[config.mk]
export PLATFORM = ihp-sg13g2
export DESIGN_NAME = mc_control_unit_flat
export DESIGN_NICKNAME = d
export VERILOG_FILES = /design/src/rtl/mcu_pkg.sv /design/src/rtl/mc_control_unit_if.sv /design/src/rtl/mcu_decoder.sv /design/src/rtl/mc_control_unit.sv /design/src/flat_wrapper.sv
export SDC_FILE = /design/constraint.sdc
export NUM_CORES = 1
export LEC_CHECK = 0
export ABC_AREA = 1
export BUFFER_PORTS_ARGS = -buffer_cell sg13g2_buf_2
export CAP_MARGIN = 0
export CORE_ASPECT_RATIO = 0.5
export CORE_MARGIN = 24
export CORE_UTILIZATION = 44
export DETAILED_ROUTE_END_ITERATION = 8
export GPL_TIMING_DRIVEN = 0
export HOLD_SLACK_MARGIN = 0.03
export PLACE_DENSITY_LB_ADDON = 0.1
export SYNTH_ARGS = -nofsm -noshare
export SYNTH_HDL_FRONTEND = slang
export SYNTH_SLANG_ARGS = --single-unit
[constraint.sdc]
create_clock -name clock -period 0.99 [get_ports clock]
set_clock_uncertainty 0.05 [all_clocks]
set_input_delay 0.099 -clock clock [delete_from_list [all_inputs] [get_ports clock]]
set_output_delay 0.099 -clock clock [all_outputs]
set_load 0.01 [all_outputs]
[src/rtl/mcu_pkg.sv]
// Shared encodings for the multi-cycle control unit: opcodes, FSM states,
// writeback/ALU selects and per-class instruction latencies.
package mcu_pkg;

  localparam logic [7:0] OP_NOP   = 8'h00;
  localparam logic [7:0] OP_IRMOV = 8'h10;
  localparam logic [7:0] OP_ADD   = 8'h20;
  localparam logic [7:0] OP_SUB   = 8'h21;
  localparam logic [7:0] OP_LW    = 8'h40;
  localparam logic [7:0] OP_SW    = 8'h41;
  localparam logic [7:0] OP_HALT  = 8'hFF;

  typedef enum logic [2:0] {
    ST_IDLE,
    ST_FETCH,
    ST_DECODE,
    ST_EXEC,
    ST_MEM,
    ST_WB,
    ST_HALT
  } state_t;

  localparam logic [1:0] WB_ALU = 2'd0;
  localparam logic [1:0] WB_IMM = 2'd1;
  localparam logic [1:0] WB_MEM = 2'd2;

  localparam logic [1:0] ALU_ADD  = 2'd0;
  localparam logic [1:0] ALU_SUB  = 2'd1;
  localparam logic [1:0] ALU_ADDI = 2'd2;

  // Cycles from FETCH up to and including the retire cycle.
  localparam int LAT_NOP = 2;
  localparam int LAT_ALU = 4;
  localparam int LAT_SW  = 4;
  localparam int LAT_LW  = 5;

endpackage

[src/rtl/mc_control_unit_if.sv]
// Control-unit bus: run/instruction inputs plus datapath strobes.
// MCU_PERFCNT_EN adds the cycle_cnt/retire_cnt performance counters.
interface mc_control_unit_if #(
  parameter int ADDR_W = 9,
  parameter int REG_AW = 4
);
  logic              working;
  logic [31:0]       instr;
  logic [ADDR_W-1:0] pc;
  logic [31:0]       ir;
  logic [REG_AW-1:0] rf_raddr_a;
  logic [REG_AW-1:0] rf_raddr_b;
  logic [REG_AW-1:0] rf_waddr;
  logic              rf_we;
  logic [1:0]        wb_sel;
  logic [1:0]        alu_op;
  logic              dm_re;
  logic              dm_we;
  logic              busy;
  logic              halted;
  logic              illegal;
  logic              retire;
`ifdef MCU_PERFCNT_EN
  logic [31:0]       cycle_cnt;
  logic [31:0]       retire_cnt;

  modport master (
    input  working, instr,
    output pc, ir, rf_raddr_a, rf_raddr_b, rf_waddr, rf_we, wb_sel, alu_op,
           dm_re, dm_we, busy, halted, illegal, retire, cycle_cnt, retire_cnt
  );
  modport slave (
    output working, instr,
    input  pc, ir, rf_raddr_a, rf_raddr_b, rf_waddr, rf_we, wb_sel, alu_op,
           dm_re, dm_we, busy, halted, illegal, retire, cycle_cnt, retire_cnt
  );
`else
  modport master (
    input  working, instr,
    output pc, ir, rf_raddr_a, rf_raddr_b, rf_waddr, rf_we, wb_sel, alu_op,
           dm_re, dm_we, busy, halted, illegal, retire
  );
  modport slave (
    output working, instr,
    input  pc, ir, rf_raddr_a, rf_raddr_b, rf_waddr, rf_we, wb_sel, alu_op,
           dm_re, dm_we, busy, halted, illegal, retire
  );
`endif
endinterface

[src/rtl/mcu_decoder.sv]
// Opcode classifier for the latched IR; purely combinational.
module mcu_decoder
  import mcu_pkg::*;
(
  input  logic [7:0] opcode,
  output logic       is_nop,
  output logic       is_irmov,
  output logic       is_alu,
  output logic       is_lw,
  output logic       is_sw,
  output logic       is_halt,
  output logic       is_illegal,
  output logic       dest_sel
);

  always_comb begin
    is_nop     = 1'b0;
    is_irmov   = 1'b0;
    is_alu     = 1'b0;
    is_lw      = 1'b0;
    is_sw      = 1'b0;
    is_halt    = 1'b0;
    is_illegal = 1'b0;
    case (opcode)
      OP_NOP:         is_nop   = 1'b1;
      OP_IRMOV:       is_irmov = 1'b1;
      OP_ADD, OP_SUB: is_alu   = 1'b1;
      OP_LW:          is_lw    = 1'b1;
      OP_SW:          is_sw    = 1'b1;
      OP_HALT:        is_halt  = 1'b1;
      default:        is_illegal = 1'b1;
    endcase
    // IRMOV is the only class that writes rB rather than rA.
    dest_sel = is_irmov;
  end

endmodule

[src/rtl/mc_control_unit.sv]
// Multi-cycle sequencer: fetch, decode and strobe generation, one instruction at a time.
// Optional MCU_PERFCNT_EN adds busy-cycle and retire counters.
//
// state  | meaning
// IDLE   | stopped, pc held; leaves when working=1
// FETCH  | ir <= instr, pc <= pc+1
// DECODE | classify ir; NOP retires here, HALT/illegal go to HALT
// EXEC   | ALU phase (address generation for LW/SW)
// MEM    | data-memory access; SW retires here
// WB     | register-file write and retire
// HALT   | absorbing until rst_n
module mc_control_unit
  import mcu_pkg::*;
#(
  parameter int ADDR_W = 9,
  parameter int REG_AW = 4
) (
  input  logic clock,
  input  logic rst_n,
  mc_control_unit_if.master bus
);

  state_t            state_q, state_d;
  logic [ADDR_W-1:0] pc_q;
  logic [31:0]       ir_q;
  logic              illegal_q;

  logic is_nop, is_irmov, is_alu, is_lw, is_sw, is_halt, is_illegal, dest_sel;
  logic ir_load, illegal_set;
  logic rf_we, dm_re, dm_we, retire, busy;
  logic [1:0] wb_sel, alu_op, op_sel;
  logic [REG_AW-1:0] rf_waddr;
  state_t boundary;

  mcu_decoder u_decoder (
    .opcode     (ir_q[31:24]),
    .is_nop     (is_nop),
    .is_irmov   (is_irmov),
    .is_alu     (is_alu),
    .is_lw      (is_lw),
    .is_sw      (is_sw),
    .is_halt    (is_halt),
    .is_illegal (is_illegal),
    .dest_sel   (dest_sel)
  );

  always_ff @(posedge clock or negedge rst_n) begin
    if (!rst_n) begin
      state_q   <= ST_IDLE;
      pc_q      <= '0;
      ir_q      <= '0;
      illegal_q <= 1'b0;
    end else begin
      state_q <= state_d;
      if (ir_load) begin
        ir_q <= bus.instr;
        pc_q <= pc_q + ADDR_W'(1);
      end
      if (illegal_set) illegal_q <= 1'b1;
    end
  end

  // ADD and SUB differ only in opcode bit 0.
  always_comb begin
    op_sel = ALU_ADD;
    if (is_lw || is_sw)        op_sel = ALU_ADDI;
    else if (is_alu && ir_q[24]) op_sel = ALU_SUB;
  end

  always_comb begin
    state_d     = state_q;
    ir_load     = 1'b0;
    illegal_set = 1'b0;
    rf_we       = 1'b0;
    dm_re       = 1'b0;
    dm_we       = 1'b0;
    retire      = 1'b0;
    wb_sel      = WB_ALU;
    alu_op      = ALU_ADD;
    rf_waddr    = '0;
    boundary    = bus.working ? ST_FETCH : ST_IDLE;
    case (state_q)
      ST_IDLE: if (bus.working) state_d = ST_FETCH;
      ST_FETCH: begin
        ir_load = 1'b1;
        state_d = ST_DECODE;
      end
      ST_DECODE: begin
        if (is_nop) begin
          retire  = 1'b1;
          state_d = boundary;
        end else if (is_halt) begin
          state_d = ST_HALT;
        end else if (is_illegal) begin
          illegal_set = 1'b1;
          state_d     = ST_HALT;
        end else begin
          state_d = ST_EXEC;
        end
      end
      ST_EXEC: begin
        alu_op  = op_sel;
        state_d = (is_lw || is_sw) ? ST_MEM : ST_WB;
      end
      ST_MEM: begin
        alu_op = op_sel;
        if (is_lw) begin
          dm_re   = 1'b1;
          state_d = ST_WB;
        end else begin
          dm_we   = 1'b1;
          retire  = 1'b1;
          state_d = boundary;
        end
      end
      ST_WB: begin
        alu_op   = op_sel;
        rf_we    = 1'b1;
        rf_waddr = dest_sel ? REG_AW'(ir_q[19:16]) : REG_AW'(ir_q[23:20]);
        wb_sel   = is_irmov ? WB_IMM : (is_lw ? WB_MEM : WB_ALU);
        retire   = 1'b1;
        state_d  = boundary;
      end
      ST_HALT: state_d = ST_HALT;
      default: state_d = ST_IDLE;
    endcase
  end

  assign busy = (state_q != ST_IDLE) && (state_q != ST_HALT);

  assign bus.pc         = pc_q;
  assign bus.ir         = ir_q;
  assign bus.rf_raddr_a = REG_AW'(ir_q[23:20]);
  assign bus.rf_raddr_b = REG_AW'(ir_q[19:16]);
  assign bus.rf_waddr   = rf_waddr;
  assign bus.rf_we      = rf_we;
  assign bus.wb_sel     = wb_sel;
  assign bus.alu_op     = alu_op;
  assign bus.dm_re      = dm_re;
  assign bus.dm_we      = dm_we;
  assign bus.busy       = busy;
  assign bus.halted     = (state_q == ST_HALT);
  assign bus.illegal    = illegal_q;
  assign bus.retire     = retire;

`ifdef MCU_PERFCNT_EN
  logic [31:0] cycle_cnt_q, retire_cnt_q;

  always_ff @(posedge clock or negedge rst_n) begin
    if (!rst_n) begin
      cycle_cnt_q  <= '0;
      retire_cnt_q <= '0;
    end else begin
      cycle_cnt_q  <= cycle_cnt_q + 32'(busy);
      retire_cnt_q <= retire_cnt_q + 32'(retire);
    end
  end

  assign bus.cycle_cnt  = cycle_cnt_q;
  assign bus.retire_cnt = retire_cnt_q;
`endif

endmodule

[src/flat_wrapper.sv]
// flat-port wrapper written by rule: the top's interface ports become plain ports
module mc_control_unit_flat import mcu_pkg::*;
#(
  parameter int ADDR_W = 9,
  parameter int REG_AW = 4
)
  (clock, rst_n, bus_working, bus_instr, bus_pc, bus_ir, bus_rf_raddr_a, bus_rf_raddr_b, bus_rf_waddr, bus_rf_we, bus_wb_sel, bus_alu_op, bus_dm_re, bus_dm_we, bus_busy, bus_halted, bus_illegal, bus_retire);
  mc_control_unit_if #(.ADDR_W(ADDR_W), .REG_AW(REG_AW)) bus_i ();
  input  logic clock;
  input  logic rst_n;
  input wire logic [$bits(bus_i.working)-1:0] bus_working;
  input wire logic [$bits(bus_i.instr)-1:0] bus_instr;
  output wire logic [$bits(bus_i.pc)-1:0] bus_pc;
  output wire logic [$bits(bus_i.ir)-1:0] bus_ir;
  output wire logic [$bits(bus_i.rf_raddr_a)-1:0] bus_rf_raddr_a;
  output wire logic [$bits(bus_i.rf_raddr_b)-1:0] bus_rf_raddr_b;
  output wire logic [$bits(bus_i.rf_waddr)-1:0] bus_rf_waddr;
  output wire logic [$bits(bus_i.rf_we)-1:0] bus_rf_we;
  output wire logic [$bits(bus_i.wb_sel)-1:0] bus_wb_sel;
  output wire logic [$bits(bus_i.alu_op)-1:0] bus_alu_op;
  output wire logic [$bits(bus_i.dm_re)-1:0] bus_dm_re;
  output wire logic [$bits(bus_i.dm_we)-1:0] bus_dm_we;
  output wire logic [$bits(bus_i.busy)-1:0] bus_busy;
  output wire logic [$bits(bus_i.halted)-1:0] bus_halted;
  output wire logic [$bits(bus_i.illegal)-1:0] bus_illegal;
  output wire logic [$bits(bus_i.retire)-1:0] bus_retire;
  assign bus_i.working = bus_working;
  assign bus_i.instr = bus_instr;
  assign bus_pc = bus_i.pc;
  assign bus_ir = bus_i.ir;
  assign bus_rf_raddr_a = bus_i.rf_raddr_a;
  assign bus_rf_raddr_b = bus_i.rf_raddr_b;
  assign bus_rf_waddr = bus_i.rf_waddr;
  assign bus_rf_we = bus_i.rf_we;
  assign bus_wb_sel = bus_i.wb_sel;
  assign bus_alu_op = bus_i.alu_op;
  assign bus_dm_re = bus_i.dm_re;
  assign bus_dm_we = bus_i.dm_we;
  assign bus_busy = bus_i.busy;
  assign bus_halted = bus_i.halted;
  assign bus_illegal = bus_i.illegal;
  assign bus_retire = bus_i.retire;
  mc_control_unit #(.ADDR_W(ADDR_W), .REG_AW(REG_AW)) u_core (.clock(clock), .rst_n(rst_n), .bus(bus_i));
endmodule
[ihp-sg13g2_excerpts/config.mk]
# Excerpt of ihp-sg13g2/config.mk
# A value set with ?= is a default, which the design's own settings replace.
export DONT_USE_CELLS += \
sg13g2_lgcp_1 \
sg13g2_sighold \
sg13g2_slgcp_1 \
sg13g2_dfrbp_2
export IO_PLACER_V ?= Metal2
export IO_PLACER_H ?= Metal3
export CORE_MARGIN ?= 17.5
export PLACE_DENSITY ?= 0.65
export MIN_ROUTING_LAYER    ?= Metal2
export MAX_ROUTING_LAYER    ?= Metal5
[ihp-sg13g2_excerpts/tech.lef]
# Excerpt of ihp-sg13g2/lef/sg13g2_tech.lef
LAYER Metal1
  TYPE ROUTING ;
  DIRECTION HORIZONTAL ;
  PITCH 0.42 ;
  WIDTH 0.16 ;
END Metal1
LAYER Metal2
  TYPE ROUTING ;
  DIRECTION VERTICAL ;
  PITCH 0.48 ;
  WIDTH 0.20 ;
END Metal2
LAYER Metal3
  TYPE ROUTING ;
  DIRECTION HORIZONTAL ;
  PITCH 0.42 ;
  WIDTH 0.20 ;
END Metal3
LAYER Metal4
  TYPE ROUTING ;
  DIRECTION VERTICAL ;
  PITCH 0.48 ;
  WIDTH 0.20 ;
END Metal4
LAYER Metal5
  TYPE ROUTING ;
  DIRECTION HORIZONTAL ;
  PITCH 0.42 ;
  WIDTH 0.20 ;
END Metal5
# Excerpt of ihp-sg13g2/lef/sg13g2_stdcell.lef
SITE CoreSite
  CLASS CORE ;
  SIZE 0.48 BY 3.78 ;
END CoreSite
[ihp-sg13g2_excerpts/setRC.tcl]
# Excerpt of ihp-sg13g2/setRC.tcl
# kohm/um and pF/um, for estimates until the routed wires are extracted.
set_layer_rc -layer Metal2 -resistance 2.53519E-03 -capacitance 1.69121E-04
set_layer_rc -layer Metal3 -resistance 1.54329E-03 -capacitance 1.82832E-04
set_layer_rc -layer Metal4 -resistance 6.31424E-04 -capacitance 1.66454E-04
set_layer_rc -layer Metal5 -resistance 6.84051E-04 -capacitance 8.57431E-05
set_wire_rc -signal -resistance 2.07259E-03 -capacitance 1.73072E-04
set_wire_rc -clock -resistance 2.48603E-03 -capacitance 1.44812E-04
[ihp-sg13g2_excerpts/cells.lib]
/* Excerpt of the cell library that the flow read, with its values unchanged. Cells: for some kinds
   of gate, the type with the most total area after synthesis (run 1). Some cells of the worst setup
   path after synthesis (run 1) are included. Some of that path's arcs have their delay table, with
   only the index points near the path's slews and loads. Of an arc's conditions, only those that
   set its delay on the path are kept. Further tables are examples, with their first few index
   points only. Other cells, attributes and tables are omitted. */
/* ihp-sg13g2/lib/sg13g2_stdcell_typ_1p20V_25C.lib */
library (sg13g2_stdcell_typ_1p20V_25C) {
  delay_model : table_lookup;
  capacitive_load_unit (1,pf);
  leakage_power_unit : "1pW";
  time_unit : "1ns";
  voltage_unit : "1V";
  input_threshold_pct_fall : 50;
  input_threshold_pct_rise : 50;
  nom_temperature : 25;
  nom_voltage : 1.2;
  output_threshold_pct_fall : 50;
  output_threshold_pct_rise : 50;
  slew_lower_threshold_pct_fall : 20;
  slew_lower_threshold_pct_rise : 20;
  slew_upper_threshold_pct_fall : 80;
  slew_upper_threshold_pct_rise : 80;
  operating_conditions (sg13g2_stdcell_typ_1p20V_25C) {
    process : 1;
    temperature : 25;
    voltage : 1.2;
  }
  power_lut_template (POWER_7x7ds1) {
    variable_1 : input_transition_time;
    variable_2 : total_output_net_capacitance;
  }
  lu_table_template (TIMING_DELAY_7x7ds1) {
    variable_1 : input_net_transition;
    variable_2 : total_output_net_capacitance;
  }
  power_lut_template (passive_POWER_7x1ds1) {
    variable_1 : input_transition_time;
  }
  cell (sg13g2_buf_4) {
    area : 14.5152;
    pin (X) {
      direction : "output";
      function : "A";
      timing () {
        related_pin : "A";
        timing_sense : positive_unate;
        timing_type : combinational;
        cell_rise (TIMING_DELAY_7x7ds1) {
          index_1 ("0.0186, 0.0966");
          index_2 ("0.001, 0.0936");
          values ( \
            "0.0708627, 0.146472", \
            "0.112562, 0.189354" \
          );
        }
      }
    }
    pin (A) {
      direction : "input";
      capacitance : 0.00370215;
      rise_capacitance : 0.0038592;
      fall_capacitance : 0.00354511;
    }
  }
  cell (sg13g2_dfrbpq_1) {
    area : 48.9888;
    cell_leakage_power : 510.516;
    pin (Q) {
      direction : "output";
      function : "IQ";
      timing () {
        related_pin : "CLK";
        timing_sense : non_unate;
        timing_type : rising_edge;
        cell_rise (TIMING_DELAY_7x7ds1) {
          index_1 ("0.0186, 0.0966");
          index_2 ("0.001, 0.0234");
          values ( \
            "0.156312, 0.221556", \
            "0.193883, 0.259702" \
          );
        }
      }
    }
    pin (CLK) {
      direction : "input";
      capacitance : 0.00276968;
      rise_capacitance : 0.00296935;
      fall_capacitance : 0.00253673;
      internal_power () {
        rise_power (passive_POWER_7x1ds1) {
          index_1 ("0.0186, 0.0966");
          values ( \
            "0.0110468, 0.0106605" \
          );
        }
      }
    }
    pin (D) {
      direction : "input";
      capacitance : 0.00141962;
      rise_capacitance : 0.00140953;
      fall_capacitance : 0.00142972;
    }
    pin (RESET_B) {
      direction : "input";
      capacitance : 0.00508666;
      rise_capacitance : 0.00509659;
      fall_capacitance : 0.00507838;
    }
    ff (IQ,IQN) {
      clear : "RESET_B'";
      clocked_on : "CLK";
      next_state : "D";
    }
  }
  cell (sg13g2_mux2_1) {
    area : 18.144;
    cell_leakage_power : 246.339;
    pin (X) {
      direction : "output";
      function : "(!S*A0)+(S*A1)";
      internal_power () {
        related_pin : "S";
        rise_power (POWER_7x7ds1) {
          index_1 ("0.0186, 0.0966, 0.174");
          index_2 ("0.001, 0.0234");
          values ( \
            "0.00907677, 0.00945737", \
            "0.00898543, 0.00934673", \
            "0.00895423, 0.00924473" \
          );
        }
      }
    }
    pin (A0) {
      direction : "input";
      capacitance : 0.00278055;
      rise_capacitance : 0.00282301;
      fall_capacitance : 0.00273808;
    }
    pin (A1) {
      direction : "input";
      capacitance : 0.00288461;
      rise_capacitance : 0.0029269;
      fall_capacitance : 0.00284232;
    }
    pin (S) {
      direction : "input";
      capacitance : 0.00505031;
      rise_capacitance : 0.00509659;
      fall_capacitance : 0.00500403;
    }
  }
  cell (sg13g2_nand2_1) {
    area : 7.2576;
    cell_leakage_power : 81.2456;
    pin (Y) {
      direction : "output";
      function : "!(A*B)";
    }
    pin (A) {
      direction : "input";
      capacitance : 0.00288593;
      rise_capacitance : 0.00292764;
      fall_capacitance : 0.00284422;
    }
    pin (B) {
      direction : "input";
      capacitance : 0.00297812;
      rise_capacitance : 0.00309603;
      fall_capacitance : 0.0028602;
    }
  }
  cell (sg13g2_nand3_1) {
    area : 9.072;
    pin (Y) {
      direction : "output";
      function : "!(A*B*C)";
      timing () {
        related_pin : "C";
        timing_sense : negative_unate;
        timing_type : combinational;
        cell_fall (TIMING_DELAY_7x7ds1) {
          index_1 ("0.0186, 0.0966");
          index_2 ("0.001, 0.0234, 0.039");
          values ( \
            "0.0571511, 0.192513, 0.285443", \
            "0.0828929, 0.223763, 0.317191" \
          );
        }
      }
    }
    pin (A) {
      direction : "input";
      capacitance : 0.00287977;
      rise_capacitance : 0.00291574;
      fall_capacitance : 0.0028438;
    }
    pin (B) {
      direction : "input";
      capacitance : 0.00300949;
      rise_capacitance : 0.00311491;
      fall_capacitance : 0.00290407;
    }
    pin (C) {
      direction : "input";
      capacitance : 0.00297917;
      rise_capacitance : 0.00310025;
      fall_capacitance : 0.00285809;
    }
  }
  cell (sg13g2_nor3_2) {
    area : 16.3296;
    pin (Y) {
      direction : "output";
      function : "!(A+B+C)";
      timing () {
        related_pin : "C";
        timing_sense : negative_unate;
        timing_type : combinational;
        cell_rise (TIMING_DELAY_7x7ds1) {
          index_1 ("0.0186, 0.0966");
          index_2 ("0.001, 0.0468, 0.078");
          values ( \
            "0.0462979, 0.253526, 0.390759", \
            "0.0695274, 0.282839, 0.420789" \
          );
        }
      }
    }
    pin (A) {
      direction : "input";
      capacitance : 0.00575969;
      rise_capacitance : 0.00569391;
      fall_capacitance : 0.00582547;
    }
    pin (B) {
      direction : "input";
      capacitance : 0.0057518;
      rise_capacitance : 0.00575015;
      fall_capacitance : 0.00575344;
    }
    pin (C) {
      direction : "input";
      capacitance : 0.00557185;
      rise_capacitance : 0.00574315;
      fall_capacitance : 0.00540054;
    }
  }
  cell (sg13g2_xnor2_1) {
    area : 14.5152;
    pin (Y) {
      direction : "output";
      function : "!(A^B)";
      timing () {
        related_pin : "B";
        timing_sense : positive_unate;
        timing_type : combinational;
        when : "A";
        cell_fall (TIMING_DELAY_7x7ds1) {
          index_1 ("0.0186, 0.0966, 0.174");
          index_2 ("0.001, 0.0234");
          values ( \
            "0.0719399, 0.16319", \
            "0.103958, 0.197621", \
            "0.124748, 0.219568" \
          );
        }
      }
    }
    pin (A) {
      direction : "input";
      capacitance : 0.00562179;
      rise_capacitance : 0.00565498;
      fall_capacitance : 0.0055886;
    }
    pin (B) {
      direction : "input";
      capacitance : 0.00508831;
      rise_capacitance : 0.00510961;
      fall_capacitance : 0.00506701;
    }
  }
}
# --- Word level (Yosys, flattened, before mapping) ---
# Index checks and enable logic that the tools add are counted.
word_totals:
  latchBits: 0
  mem_count: 0
  ram_bits: 0
  out_inout_bits: 64
  word_cells: 62
  reg_bits: 45
  mem_bits_ro: 0
  in_bits: 35
classes:
  eq_ne: 14
  reduce_logical: 9
  div: 0
  addsub: 1
  bitwise: 0
  n_mul: 0
  shift: 0
  order_cmp: 0
  muxes: 34
op_table:
  columns: ["operator", "count"]
  rows:
  - ["$pmux 3 s7", 1]
  - ["$mux 1", 20]
  - ["$eq 8x6->1 const B", 2]
  - ["$eq 8x7->1 const B", 2]
  - ["$mux 3", 5]
  - ["$mux 2", 5]
  - ["$add 9x1->9 const B", 1]
  - ["$eq 3x3->1 const B", 3]
  - ["$eq 8x5->1 const B", 1]
  - ["$eq 8x8->1 const B", 1]
  - ["$logic_not 8->1", 1]
  - ["$mux 4", 2]
  - ["$reduce_or 7->1", 1]
  - ["$eq 3x2->1 const B", 2]
  - ["$eq 3x1->1 const B", 1]
  - ["$logic_not 3->1", 1]
  - ["$ne 3x3->1 const B", 1]
  - ["$pmux 1 s3", 1]
  - ["$reduce_bool 3->1", 1]
  - ["$reduce_or 3->1", 1]
  - ["$logic_and 1x1->1", 2]
  - ["$ne 2x2->1 const B", 1]
  - ["$reduce_or 2->1", 1]
  - ["$logic_or 1x1->1", 1]

# --- Longest topological paths before layout ---
# Gate-level depths: netlist (run 1).
depth:
  depth_word: 7
  ltp_mapped: 9
  ltp_nobuf: 9

# --- Hierarchy ---
# Synthesis (run 1) repeated with hierarchy kept, for this count alone.
unflattened:
  hier_cells: 207
  hier_area_um2: 3966.3
modules_own_cells:
  columns: ["module", "seq_area_each_um2", "area_per_inst_um2", "cells_each", "instances"]
  rows:
  - ["mc_control_unit", 2204.5, 3715.9, 176, 1]
  - ["mcu_decoder", 0.0, 250.4, 31, 1]

# --- Least setup slack after synthesis (run 1) ---
# Ideal clock, no wire load.
synth_path:
  kind: "flip-flop to flip-flop"
  startpoint: "register u_core.state_q[0]"
  endpoint: "register u_core.pc_q[8], in the netlist u_core.bus.pc[8]"
  setup_ns: 0.123
  synth_period_minus_slack_ns: 1.048
  setup_slack_ns: -0.058
  t_required_ns: 0.817
  stages_incl_launch_ff: 8
  n_path_buf: 1
  t_arrival_ns: 0.875
  path_cell_list: "dfrbpq_1 inv_4 nor3_2 buf_4 nand3_1 nor2b_2 nand3_1 xnor2_1"
synth_via:
  elab_chain_len: 2
synth_rtl:
  columns: ["item", "line_no", "text"]
  rows:
  - ["start: declaration", "mc_control_unit.sv:23", "state_t state_q, state_d;"]
  - ["start signal: assignment", "mc_control_unit.sv:54", "state_q <= state_d;"]
  - ["$eq 3x1->1", "mc_control_unit.sv:82", "case (state_q)"]
  - ["$mux 1", "mc_control_unit.sv:82", null]
  - ["end signal: assignment", "mc_control_unit.sv:57", "pc_q <= pc_q + ADDR_W'(1);"]
  - ["end: declaration", "mc_control_unit.sv:24", "logic [ADDR_W-1:0] pc_q;"]
# No other way between the ends.
# A chain may end at the register's enable or synchronous reset.

# --- Final worst setup path (run 1) ---
layout_path:
  startpoint: "register u_core.ir_q[31], in the netlist u_core.bus.ir[31]"
  endpoint: "output bus_rf_waddr[2]"
layout_via:
  elab_chain_len: 4
layout_rtl:
  columns: ["item", "line_no", "text"]
  rows:
  - ["start: declaration", "mc_control_unit.sv:25", "logic [31:0] ir_q;"]
  - ["start signal: assignment", "mc_control_unit.sv:56", "ir_q <= bus.instr;"]
  - ["$eq 8x5->1", "mcu_decoder.sv:24", "case (opcode)"]
  - ["$mux 1", "mcu_decoder.sv:24", null]
  - ["$mux 4", "mc_control_unit.sv:119", "rf_waddr = dest_sel ? REG_AW'(ir_q[19:16]) : REG_AW'(ir_q[23:20]);"]
  - ["$mux 4", "mc_control_unit.sv:82", null]
  - ["end: declaration", "flat_wrapper.sv:17", "output wire logic [$bits(bus_i.rf_waddr)-1:0] bus_rf_waddr;"]
# No other way between the ends.

# --- Cells and area after synthesis (run 1), for the excerpt's cell types ---
synth_cells_by_type:
  columns: ["cell_type", "count", "total_area_um2"]
  rows:
  - ["dfrbpq_1", 45, 2204.5]
  - ["mux2_1", 22, 399.2]
  - ["nand2_1", 29, 210.5]
  - ["nand3_1", 8, 72.6]
  - ["xnor2_1", 3, 43.5]
  - ["nor3_2", 2, 32.7]
  - ["buf_4", 1, 14.5]
  - ["types not in the excerpt (16)", 100, 823.7]
  - ["total", 210, 3801.2]

# --- Worst setup path after synthesis (run 1), arc by arc ---
# Ideal clock, no wire load.
synth_launch:
  kind: "flip-flop to flip-flop"
  launch_clock_arrival_ns: 0.0000
synth_arcs:
  columns: ["cell_type", "arc", "edges", "input_transition_ns", "load_cap_pF", "cell_delay_ns"]
  rows:
  - ["dfrbpq_1", "CLK -> Q", "rise -> rise", 0.0000, 0.0204, 0.2038]
  - ["inv_4", "A -> Y", "rise -> fall", 0.0917, 0.0144, 0.0431]
  - ["nor3_2", "C -> Y", "fall -> rise", 0.0293, 0.0039, 0.0625]
  - ["buf_4", "A -> X", "rise -> rise", 0.0657, 0.0336, 0.1229]
  - ["nand3_1", "C -> Y", "rise -> fall", 0.0515, 0.0128, 0.1407]
  - ["nor2b_2", "A -> Y", "fall -> rise", 0.1336, 0.0111, 0.0921]
  - ["nand3_1", "A -> Y", "rise -> fall", 0.0815, 0.0073, 0.1054]
  - ["xnor2_1", "B -> Y", "fall -> fall", 0.0927, 0.0014, 0.1042]
synth_capture:
  t_arrival_ns: 0.8745
  t_required_ns: 0.8170
  setup_slack_ns: -0.0575

==> impl_metrics.yaml, run 1 <==
outcome:
  outcome: "finished with violations"
  failed_checks: "setup timing"
logic_synthesis:
  syn_area_per_cell_um2: 18.1
  synth-seq-area-share_pct: 58.0
  syn_area_um2: 3800
  synth_area_leader_cell: "dfrbpq_1"
  synth-seq-cells: 45
  synth_top_cells_by_area: "dfrbpq_1 (58%), mux2_1 (11%), nand2_1 (5.5%), o21ai_1 (3.6%), nor2_1 (3.2%)"
  synthMuxAreaShare_pct: 10.5
  synth_fp_nets: 245
  synth_compound_area_share_pct: 6.21
  synth_warnings: 1
  synth_top_area_share_pct: 58.0
  ys_types: 23
  synth_cells: 210
  synth_xor_area_share_pct: 2.29
  synth_comb_area_leader: "simple AND/OR/NAND/NOR gates"
  synth-simple-area-share_pct: 17.3
route:
  num_vias: 2395
  first_pass_iters: 4
  wl_metal2_um: 7000
  drt-total-wl_um: 13200
  metal3WireLength_um: 5150
  metal4WireLength_um: 1090
  drtAntennaViolNets: 0
  drcViolationCount: 0
  drtIter0Drc: 239
  routedWlPerCell_um: 31.5
  avgViaCountPerCell: 5.70
die:
  die_w_um: 179
  ioPinCount: 99
  tap_cells: 0
  core_area_um2: 7930
  dieArea_um2: 20400
  rows: 16
  start_util_pct: 48.0
  die_y_um: 114
global_route:
  grt_pass1_wl_um: 17200
  antenna_found_initial: 0
  grt_pass1_vias: 2248
  grt_overflow_total: 0
  gr-usage-all-layers_pct: 7.88
  grt_max_degree: 9
clock_tree:
  cts_sinks: 45
  numCtsBuffers: 9
  root_buffer: "buf_4"
  clockBufferDepth: 2
  path_clk_slew_ns: 0.05
  cts_max_level: 3
  clock_latency_ns: 0.24
  cts_tree: "done"
power_and_ir_drop:
  ir_drop_v: 0.0120
  power_mw: 9.43
  leakage_nw: 160
  p_per_area_nw_per_um2: 1410
  p_switching_mw: 2.84
  intPower_mw: 6.59
  p_comb_share_pct: 48.4
  switching_share_pct: 30.1
  clockPowerShare_pct: 8.7
  p_seq_share_pct: 42.9
timing:
  tightestPinTransition_ns: 0.250
  fin_ws_ns: -0.324
  rsz0062_at_grt: "yes"
  fin_crit_ns: 1.31
  min_period_over_period_pct: 133
  fmax_ghz: 0.761
  finalSetupViolCount: 59
  drv_slew: 0
  drv_fanout: 0
  relSlewSlack_pct: 90.0
  whs_ns: 0.228
  hold_viol_final: 0
worst_setup_path:
  crit_chain: "nor2_2 > nand2_2 > nor3_2 > buf_8 > o21ai_1 > a21oi_2 > buf_2"
  crit_family: "simple AND/OR/NAND/NOR gates"
  criticalPathCategory: "reg2out"
  cp.arrival_ns: 1.16
  worst-path-buf-inv: 2
  critPathLaunchType: "flop"
  cp_slowest_cell: "dfrbpq_2"
  cpPeakStageDelay_ns: 0.20
  cp.required_ns: 0.84
  cp-end-kind: "primary output"
  cp_max_fo: 8
worst_hold_path:
  hp-class: "in2async"
placement:
  pre_cts_ws_ns: -0.386
  globalplace.congestion: 0.534
  io_buffer_count: 98
  hpwl_um: 7710
final_layout:
  syn2layout_area_growth_pct: 75.5
  drive_gt1_share_pct: 47.4
  num_antenna_cells: 0
  nets: 450
  final_core_util_pct: 84.2
flow_run:
  cap_violations: 0
layer usage:
layer   track usage, %  part of all wire (%)  vias up
Metal4               0                   8.2        0
Metal3            11.6                    39      148
Metal5               0                     0        -
Metal1               -                     -     1132
Metal2            21.2                    53     1115
metrics by stage:
step / instance area, um^2 / TNS (ns) / std cells
final: 6670 / -9.91 / 420
after global routing: 6670 / -12.89 / 420
after CTS: 6360 / -3.33 / 406
after detailed placement: 4800 / -11.43 / 321
after global placement: 4710 / -3.22 / 308
after floorplan: 3820 / -0.0156 / 210
layout make-up:
cell class              count  area (um^2)
flip-flops and latches     45         2230
inverters                  20          145
multi-input cells         132         1530
clock inverters             3         16.3
plain buffers              13          263
clock buffers              13          160
repair buffers            194         2330
fillers                   251         1260
final timing paths:
| kind | depth (start not counted) | slack [ns] | from | to |
|---|---|---|---|---|
| max | 7 | -0.32 | u_core.bus.ir[31] | bus_rf_waddr[2] |
| max in group asynchronous | 4 | 0.07 | rst_n | u_core.bus.pc[1] |
| min in group clock | 1 | 0.24 | u_core.bus.pc[8] | u_core.bus.pc[8] |
| min reg2reg | 1 | 0.24 | u_core.bus.pc[8] | u_core.bus.pc[8] |
| min | 2 | 0.23 | rst_n | u_core.bus.ir[31] |
| max reg2reg | 11 | -0.31 | u_core.bus.ir[26] | u_core.state_q[0] |
sequential cells by signal (all words and copies together), names as in the netlist:
| signal | count |
|---|---|
| u_core.bus.pc | 9 |
| u_core.state_q | 3 |
| u_core.bus.ir | 32 |
| u_core.bus.illegal | 1 |
layout by cell type (no fill, tap or decap), types with 2 or more instances in the layout:
cell type      count
mux2_1            22
buf_8              9
nand2_2           20
nand2_1           11
buf_4              9
xnor2_1            3
nor2_1             6
buf_16            12
and2_1             2
o21ai_1           15
dfrbpq_1          33
nand3b_1           2
nand3_1            8
inv_4              2
inv_2              7
xor2_1             3
buf_2            104
nor2_2            13
dlygate4sd3_1     33
dfrbpq_2          12
nor2b_1            6
buf_1             53
nor3_2             4
a21oi_1            6
a21oi_2            5
inv_1             13
nor3_1             3
cells by family after synthesis:
family          after synthesis
flops                        45
compound gates               26
xor+xnor                      6
buf+inv                      33
simple gates                 78
mux                          22
what timing repair did:
action / 4_1_cts / 5_1_grt
endpoints found under the hold margin: 33 / 0
setup endpoints to repair: 51 / 57
resized for setup: 85 / 31
pin swaps: 20 / 18
hold buffers: 33 / 0
gates cloned: 0 / 0
setup buffers: 38 / 20
worst register-to-register path, stage by stage (launching register included):
cell	delay, ns
dfrbpq_2	0.21
nor2_2	0.07
nand2_2	0.06
buf_2	0.11
nor2_2	0.09
nand3_1	0.14
buf_1	0.10
buf_1	0.06
buf_1	0.06
nand2_1	0.06
a21oi_2	0.08
a21oi_1	0.08
power groups by stage:
| stage | registers [mW] | logic (mW) | clock network, mW |
|---|---|---|---|
| finish | 4.04 | 4.57 | 0.820 |
| global route | 4.12 | 4.84 | 0.900 |
| CTS | 4.01 | 3.91 | 0.832 |
| detailed placement | 4.03 | 2.68 | 0 |
| global placement | 4.02 | 2.56 | 0 |
| floorplan | 4.11 | 1.33 | 0 |
Yosys cell counts, drive strengths merged:
| cell | number |
|---|---|
| dfrbpq | 45 |
| nand2 | 31 |
| mux2 | 22 |
| inv | 20 |
| nor2 | 19 |
| o21ai | 15 |
| buf | 13 |
| a21oi | 11 |
| nand3 | 8 |
| nor2b | 7 |
| nor3 | 7 |
| xnor2 | 3 |
| xor2 | 3 |
| and2 | 2 |
| nand3b | 2 |
| nand2b | 1 |
| nand4 | 1 |
Power figures use the tool's default switching activity.
==> run 2, diff against run 1 <==
--- a/config.mk
+++ b/config.mk
@@ -15,6 +15,7 @@
 export GPL_TIMING_DRIVEN = 0
 export HOLD_SLACK_MARGIN = 0.03
 export PLACE_DENSITY_LB_ADDON = 0.1
+export SETUP_SLACK_MARGIN = 0.4
 export SYNTH_ARGS = -nofsm -noshare
 export SYNTH_HDL_FRONTEND = slang
 export SYNTH_SLANG_ARGS = --single-unit
==> impl_metrics.yaml, run 2 <==
logic_synthesis:
  ys_types: 23
  synth_top_cells_by_area: "dfrbpq_1 (58%), mux2_1 (11%), nand2_1 (5.5%), o21ai_1 (3.6%), nor2_1 (3.2%)"
  synth-seq-cells: 45
  synth_fp_nets: 245
  syn_area_um2: 3800
  synth_top_flop_cell: "dfrbpq_1"
  synth_top_area_share_pct: 58.0
  syn_area_per_cell_um2: 18.1
  synth_common_cells: "dfrbpq_1 (45), nand2_1 (29), mux2_1 (22)"
  synth_cells: 210
  synth_area_leader_cell: "dfrbpq_1"
  synth-seq-area-share_pct: 58.0
  yosysMostFrequentCell: "dfrbpq_1"
  synth_warnings: 1
outcome:
  lastStage: "5_1_grt"
  error_line: "[ERROR DPL-0038] Utilization greater than 100%, impossible to legalize"
  outcome: "stopped before the end"
clock_tree:
  cts_sinks: 45
  numCtsBuffers: 9
  clockBufferDepth: 2
  root_buffer: "buf_4"
  cts_max_level: 3
placement:
  hpwl_um: 7600
  io_buffer_count: 98
  globalplace.congestion: 0.549
  pre_cts_ws_ns: -0.371
die:
  die_w_um: 179
  rows: 16
  die_y_um: 114
  start_util_pct: 48.0
  ioPinCount: 99
timing:
  crit_endpoint: "bus_rf_waddr[3]"
  worstEpCategory: "primary output"
global_route:
  grt_max_degree: 9
-- run 2: cell counts after synthesis --
Identical to the previous run, type by type.
-- run 2: cells by family after synthesis --
logic type / Yosys count / share of synthesized area [%]
compound gates: 26 / 6.21
flops: 45 / 58.0
buf+inv: 33 / 5.68
xor+xnor: 6 / 2.29
simple gates: 78 / 17.3
mux: 22 / 10.5
-- run 2: timing repair --
action                                  CTS
hold buffers                             33
endpoints found under the setup margin  140
setup buffers                            61
pin swaps                                16
resized for setup                       138
endpoints found under the hold margin    33
-- run 2: per-stage QoR --
| step | utilization [%] | instance area [um^2] | cells | hold slack, ns |
|---|---|---|---|---|
| 4_1_cts | 88.9 | 7050 | 430 | 0.0320 |
| 3_3_place_gp | 60.1 | 4760 | 308 | 0.215 |
| 2_1_floorplan | - | 3870 | 210 | 0.146 |
| 3_5_place_dp | 61.3 | 4860 | 321 | 0.218 |
==> run 3, diff against run 2 <==
--- a/config.mk
+++ b/config.mk
@@ -8,14 +8,11 @@
 export ABC_AREA = 1
 export BUFFER_PORTS_ARGS = -buffer_cell sg13g2_buf_2
 export CAP_MARGIN = 0
-export CORE_ASPECT_RATIO = 0.5
 export CORE_MARGIN = 24
-export CORE_UTILIZATION = 44
+export CORE_UTILIZATION = 30
 export DETAILED_ROUTE_END_ITERATION = 8
 export GPL_TIMING_DRIVEN = 0
-export HOLD_SLACK_MARGIN = 0.03
-export PLACE_DENSITY_LB_ADDON = 0.1
-export SETUP_SLACK_MARGIN = 0.4
+export PLACE_DENSITY_LB_ADDON = 0.15
 export SYNTH_ARGS = -nofsm -noshare
 export SYNTH_HDL_FRONTEND = slang
 export SYNTH_SLANG_ARGS = --single-unit
==> constraint.sdc (replaced) <==
create_clock -name clock -period 1.3 [get_ports clock]
set_clock_uncertainty 0.05 [all_clocks]
set_input_delay 0.13 -clock clock [delete_from_list [all_inputs] [get_ports clock]]
set_output_delay 0.13 -clock clock [all_outputs]
set_load 0.01 [all_outputs]
==> impl_metrics.yaml, run 3 (synthesis gave the netlist of run 1 again) <==
outcome:
  outcome: "complete, no violations"
global_route:
  grt_pass1_wl_um: 14300
  grt_overflow_total: 0
  grt_pass1_vias: 1945
  antenna_found_initial: 0
  gr-usage-all-layers_pct: 5.20
  grt_max_degree: 9
placement:
  io_buffer_count: 98
  globalplace.congestion: 0.558
  hpwl_um: 8040
  pre_cts_ws_ns: -0.183
  dpl-instance-area_um2: 4790
route:
  avgViaCountPerCell: 5.13
  wl_metal2_um: 5290
  drt-total-wl_um: 9970
  drtAntennaViolNets: 0
  metal4WireLength_um: 43
  metal3WireLength_um: 4640
  top_layer_used: "Metal4"
  first_pass_iters: 4
  drtIter0Drc: 60
  routedWlPerCell_um: 27.8
  num_vias: 1843
  drcViolationCount: 0
power_and_ir_drop:
  intPower_mw: 4.15
  p_seq_share_pct: 52.7
  power_mw: 5.79
  leakage_nw: 465
  ir_drop_v: 0.00742
  p_switching_mw: 1.64
  clockPowerShare_pct: 10.0
  switching_share_pct: 28.4
  p_comb_share_pct: 37.2
  p_per_area_nw_per_um2: 1090
timing:
  rsz0062_at_grt: "yes"
  whs_ns: 0.0118
  min_period_over_period_pct: 95.1
  fin_crit_ns: 1.24
  drv_slew: 0
  finalSetupViolCount: 0
  fmax_ghz: 0.809
  relSlewSlack_pct: 90.3
  fin_ws_ns: 0.0634
  drv_fanout: 0
  hold_viol_final: 0
  tightestPinTransition_ns: 0.244
worst_setup_path:
  cp.required_ns: 1.12
  regToRegSetupSlack_ns: 0.14
  reg2reg_to: "u_core.bus.ir[5]"
  cp_max_fo: 8
  cp-end-kind: "primary output"
  critPathLaunchType: "flop"
  r2r_start: "u_core.state_q[0]"
  ff2ff_path_depth: 6
  criticalPathCategory: "reg2out"
  cp.arrival_ns: 1.06
flow_run:
  cap_violations: 0
final_layout:
  regMostFlops: "u_core.bus.ir"
  stdcell_area_um2: 5310
  final_common_cell: "buf_2"
  drive_gt1_share_pct: 39.3
  mostFrequentLayoutCells: "buf_2 (99), buf_1 (37), dfrbpq_1 (35)"
  nets: 393
  largest_reg_flops: 32
  largestRegisters: "u_core.bus.ir x32, u_core.bus.pc x9, u_core.state_q x3"
  num_antenna_cells: 0
  syn2layout_area_growth_pct: 39.6
clock_tree:
  clockBufferDepth: 2
  cts_max_level: 3
  cts_tree: "done"
  clock_latency_ns: 0.23
  numCtsBuffers: 9
  path_clk_slew_ns: 0.04
  root_buffer: "buf_4"
  cts_sinks: 45
die:
  ioPinCount: 99
  die_w_um: 161
  tap_cells: 0
  rows: 29
  dieArea_um2: 25800
  start_util_pct: 30.9
  die_y_um: 161
  core_area_um2: 12300
worst_hold_path:
  min_delay_path_depth: 3
  hp-class: "in2reg"
  holdCritStartpoint: "bus_instr[31]"
  hold_path_end: "u_core.bus.ir[31]"
## run 3: how the worst max path moves through the flow
stage,startpoint,end,depth (start not counted)
2_1_floorplan,u_core.state_q[0],u_core.bus.pc[8],7
3_3_place_gp,u_core.bus.ir[30],u_core.state_q[0],7
3_5_place_dp,u_core.state_q[0],u_core.bus.ir[9],7
4_1_cts,u_core.bus.ir[28],bus_retire,7
5_1_grt,u_core.bus.ir[27],bus_rf_waddr[0],7
6_report,u_core.bus.ir[26],bus_rf_waddr[3],7
## run 3: per-layer routing
layer | vias up | GRT usage, %
Metal1 | 1014 | -
Metal2 | 821 | 12.1
Metal3 | 8 | 8.99
Metal4 | 0 | 0
Metal5 | - | 0
## run 3: through the flow
step                setup TNS, ns  util, %  instances
floorplan                       0        -        210
global placement                0     38.1        308
detailed placement          -2.52     38.9        322
CTS                             0     41.6        344
global route               -0.120     43.1        359
finish                          0     43.1        359
## run 3: final cells by class
cell class / instances / area, um^2
Clock inverter: 3 / 16.3
Inverter: 20 / 120
Clock buffer: 9 / 131
Timing Repair Buffer: 137 / 1310
Sequential cell: 45 / 2220
Buffer: 13 / 102
Multi-Input combinational cell: 132 / 1410
Fill cell: 791 / 7010
## run 3: what timing repair did
action | 4_1_cts | 5_1_grt
setup buffers | 3 | 14
pin swaps | 3 | 5
gates resized for setup | 14 | 14
hold buffers | 7 | 1
gates cloned | 0 | 0
endpoints found under the hold margin | 7 | 1
endpoints found under the setup margin | 28 | 39
## run 3: worst max-delay path, stage by stage (launching register included)
cell,delay (ns)
dfrbpq_2,0.20
nor2_2,0.06
nand2_2,0.07
nor3_2,0.14
buf_8,0.12
o21ai_1,0.06
a21oi_1,0.08
buf_2,0.10
## run 3: power groups by stage
| stage | Combinational (mW) | Sequential, mW | Clock, mW |
|---|---|---|---|
| finish | 2.16 | 3.05 | 0.580 |
| global route | 2.40 | 3.12 | 0.653 |
| CTS | 2.08 | 3.05 | 0.603 |
| detailed placement | 2.03 | 3.05 | 0 |
| global placement | 1.98 | 3.04 | 0 |
| floorplan | 0.998 | 3.11 | 0 |
==> run 4, diff against run 3 <==
--- a/config.mk
+++ b/config.mk
@@ -12,7 +12,7 @@
 export CORE_UTILIZATION = 30
 export DETAILED_ROUTE_END_ITERATION = 8
 export GPL_TIMING_DRIVEN = 0
-export PLACE_DENSITY_LB_ADDON = 0.15
+export PLACE_DENSITY = 0.66
 export SYNTH_ARGS = -nofsm -noshare
 export SYNTH_HDL_FRONTEND = slang
 export SYNTH_SLANG_ARGS = --single-unit
==> impl_metrics.yaml, run 4 (synthesis gave the netlist of run 1 again) <==
timing:
  tightestPinTransition_ns: 0.240
  whs_ns: 0.0161
  rsz0062_at_grt: "yes"
  fmax_ghz: 0.793
  hold_viol_final: 0
  fin_crit_ns: 1.26
  fin_ws_ns: 0.0396
  finalSetupViolCount: 0
  relSlewSlack_pct: 90.4
  drv_slew: 0
  min_period_over_period_pct: 97.0
  drv_fanout: 0
worst_setup_path:
  cp.arrival_ns: 1.08
  cp-end-kind: "primary output"
  critPathLaunchType: "flop"
  criticalPathCategory: "reg2out"
  ff2ff_path_depth: 8
  r2r_start: "u_core.state_q[0]"
  cp.required_ns: 1.12
  reg2reg_to: "u_core.bus.pc[8]"
  regToRegSetupSlack_ns: 0.12
  cp_max_fo: 8
route:
  routedWlPerCell_um: 28.6
  drtIter0Drc: 119
  drt-total-wl_um: 9900
  wl_metal2_um: 5100
  drcViolationCount: 0
  metal3WireLength_um: 4540
  metal4WireLength_um: 258
  avgViaCountPerCell: 5.23
  num_vias: 1811
  drtAntennaViolNets: 0
  first_pass_iters: 4
placement:
  pre_cts_ws_ns: -0.145
  io_buffer_count: 98
  globalplace.congestion: 0.565
  hpwl_um: 8140
  placedCellCount: 322
flow_run:
  cap_violations: 0
global_route:
  grt_pass1_wl_um: 14300
  grt_max_degree: 9
  gr-usage-all-layers_pct: 5.19
  antenna_found_initial: 0
  grt_pass1_vias: 1967
  grt_overflow_total: 0
final_layout:
  num_antenna_cells: 0
  syn2layout_area_growth_pct: 35.8
  final_common_cell: "buf_2"
  regMostFlops: "u_core.bus.ir"
  mostFrequentLayoutCells: "buf_2 (99), dfrbpq_1 (37), buf_1 (28)"
  largest_reg_flops: 32
  nets: 380
  largestRegisters: "u_core.bus.ir x32, u_core.bus.pc x9, u_core.state_q x3"
  drive_gt1_share_pct: 39.9
  instances_no_fill: 346
die:
  tap_cells: 0
  dieArea_um2: 25800
  start_util_pct: 30.9
  core_area_um2: 12300
  rows: 29
  die_w_um: 161
  die_y_um: 161
  ioPinCount: 99
worst_hold_path:
  hp-class: "in2reg"
  min_delay_path_depth: 3
  holdCritStartpoint: "bus_instr[30]"
  hold_path_end: "u_core.bus.ir[30]"
clock_tree:
  cts_sinks: 45
  root_buffer: "buf_4"
  clock_latency_ns: 0.23
  cts_tree: "done"
  clockBufferDepth: 2
  numCtsBuffers: 9
  cts_max_level: 3
  path_clk_slew_ns: 0.04
power_and_ir_drop:
  leakage_nw: 475
  ir_drop_v: 0.00928
  p_per_area_nw_per_um2: 1100
outcome:
  outcome: "complete, no violations"
run 4: cell count changes in the layout (fill, tap and decap cells not counted):
cell           before  now
inv_1              19   20
buf_4              12   13
dlygate4sd3_1       8    4
buf_8               3    2
inv_2               3    2
dfrbpq_1           35   37
buf_1              37   28
dfrbpq_2           10    8
run 4: metrics by stage:
stage	setup TNS (ns)	cell area [um^2]	utilization, %	power [mW]
3_5_place_dp	-2.81	4790	38.9	5.10
5_1_grt	-0.319	5160	41.9	6.08
2_1_floorplan	0	3800	-	4.11
4_1_cts	-0.00439	5000	40.6	5.71
6_report	0	5160	41.9	5.70
3_3_place_gp	0	4690	38.1	5.01
run 4: what timing repair did:
item                                   CTS  global route
pin swaps                                3             4
hold buffers                             0             4
resized for setup                       12            14
setup buffers                            2             6
endpoints found under the hold margin    0             4
setup endpoints to repair               36            38
run 4: worst max path at each step:
stage	depth (start not counted)	end	slack, ns	start
after detailed placement	7	u_core.bus.ir[5]	-0.14	u_core.state_q[0]
after global placement	7	u_core.state_q[0]	0.07	u_core.bus.ir[30]
after floorplan	7	u_core.bus.pc[8]	0.25	u_core.state_q[0]
after global routing	7	bus_rf_waddr[3]	-0.08	u_core.bus.ir[26]
after CTS	7	bus_rf_waddr[0]	-0.004	u_core.bus.ir[31]
final	7	bus_rf_waddr[0]	0.04	u_core.bus.ir[26]
run 4: final cells by class:
cell class,instances,area (um^2)
plain buffers,13,102
fillers,775,7150
clock inverters,3,16.3
multi-input cells,132,1410
flip-flops and latches,45,2220
clock buffers,9,131
repair buffers,124,1170
inverters,20,118
run 4: critical path, stage by stage (launching register included):
cell and delay [ns]:
dfrbpq_2 0.21, nor2_2 0.07, nand2_2 0.07, nor3_2 0.14
buf_8 0.12, o21ai_1 0.05, a21oi_1 0.08, buf_2 0.11
run 4: where the power goes:
group          total, mW  internal, mW  switching [mW]
combinational       2.08          1.07            1.01
sequential          3.07          2.75           0.315
clock              0.554         0.261           0.293
total               5.70          4.08            1.62
run 4: layer usage:
layer	track usage (%)	part of all wire, %
Metal5	0	0
Metal4	0.226	2.6
Metal3	8.88	46
Metal2	12.0	52
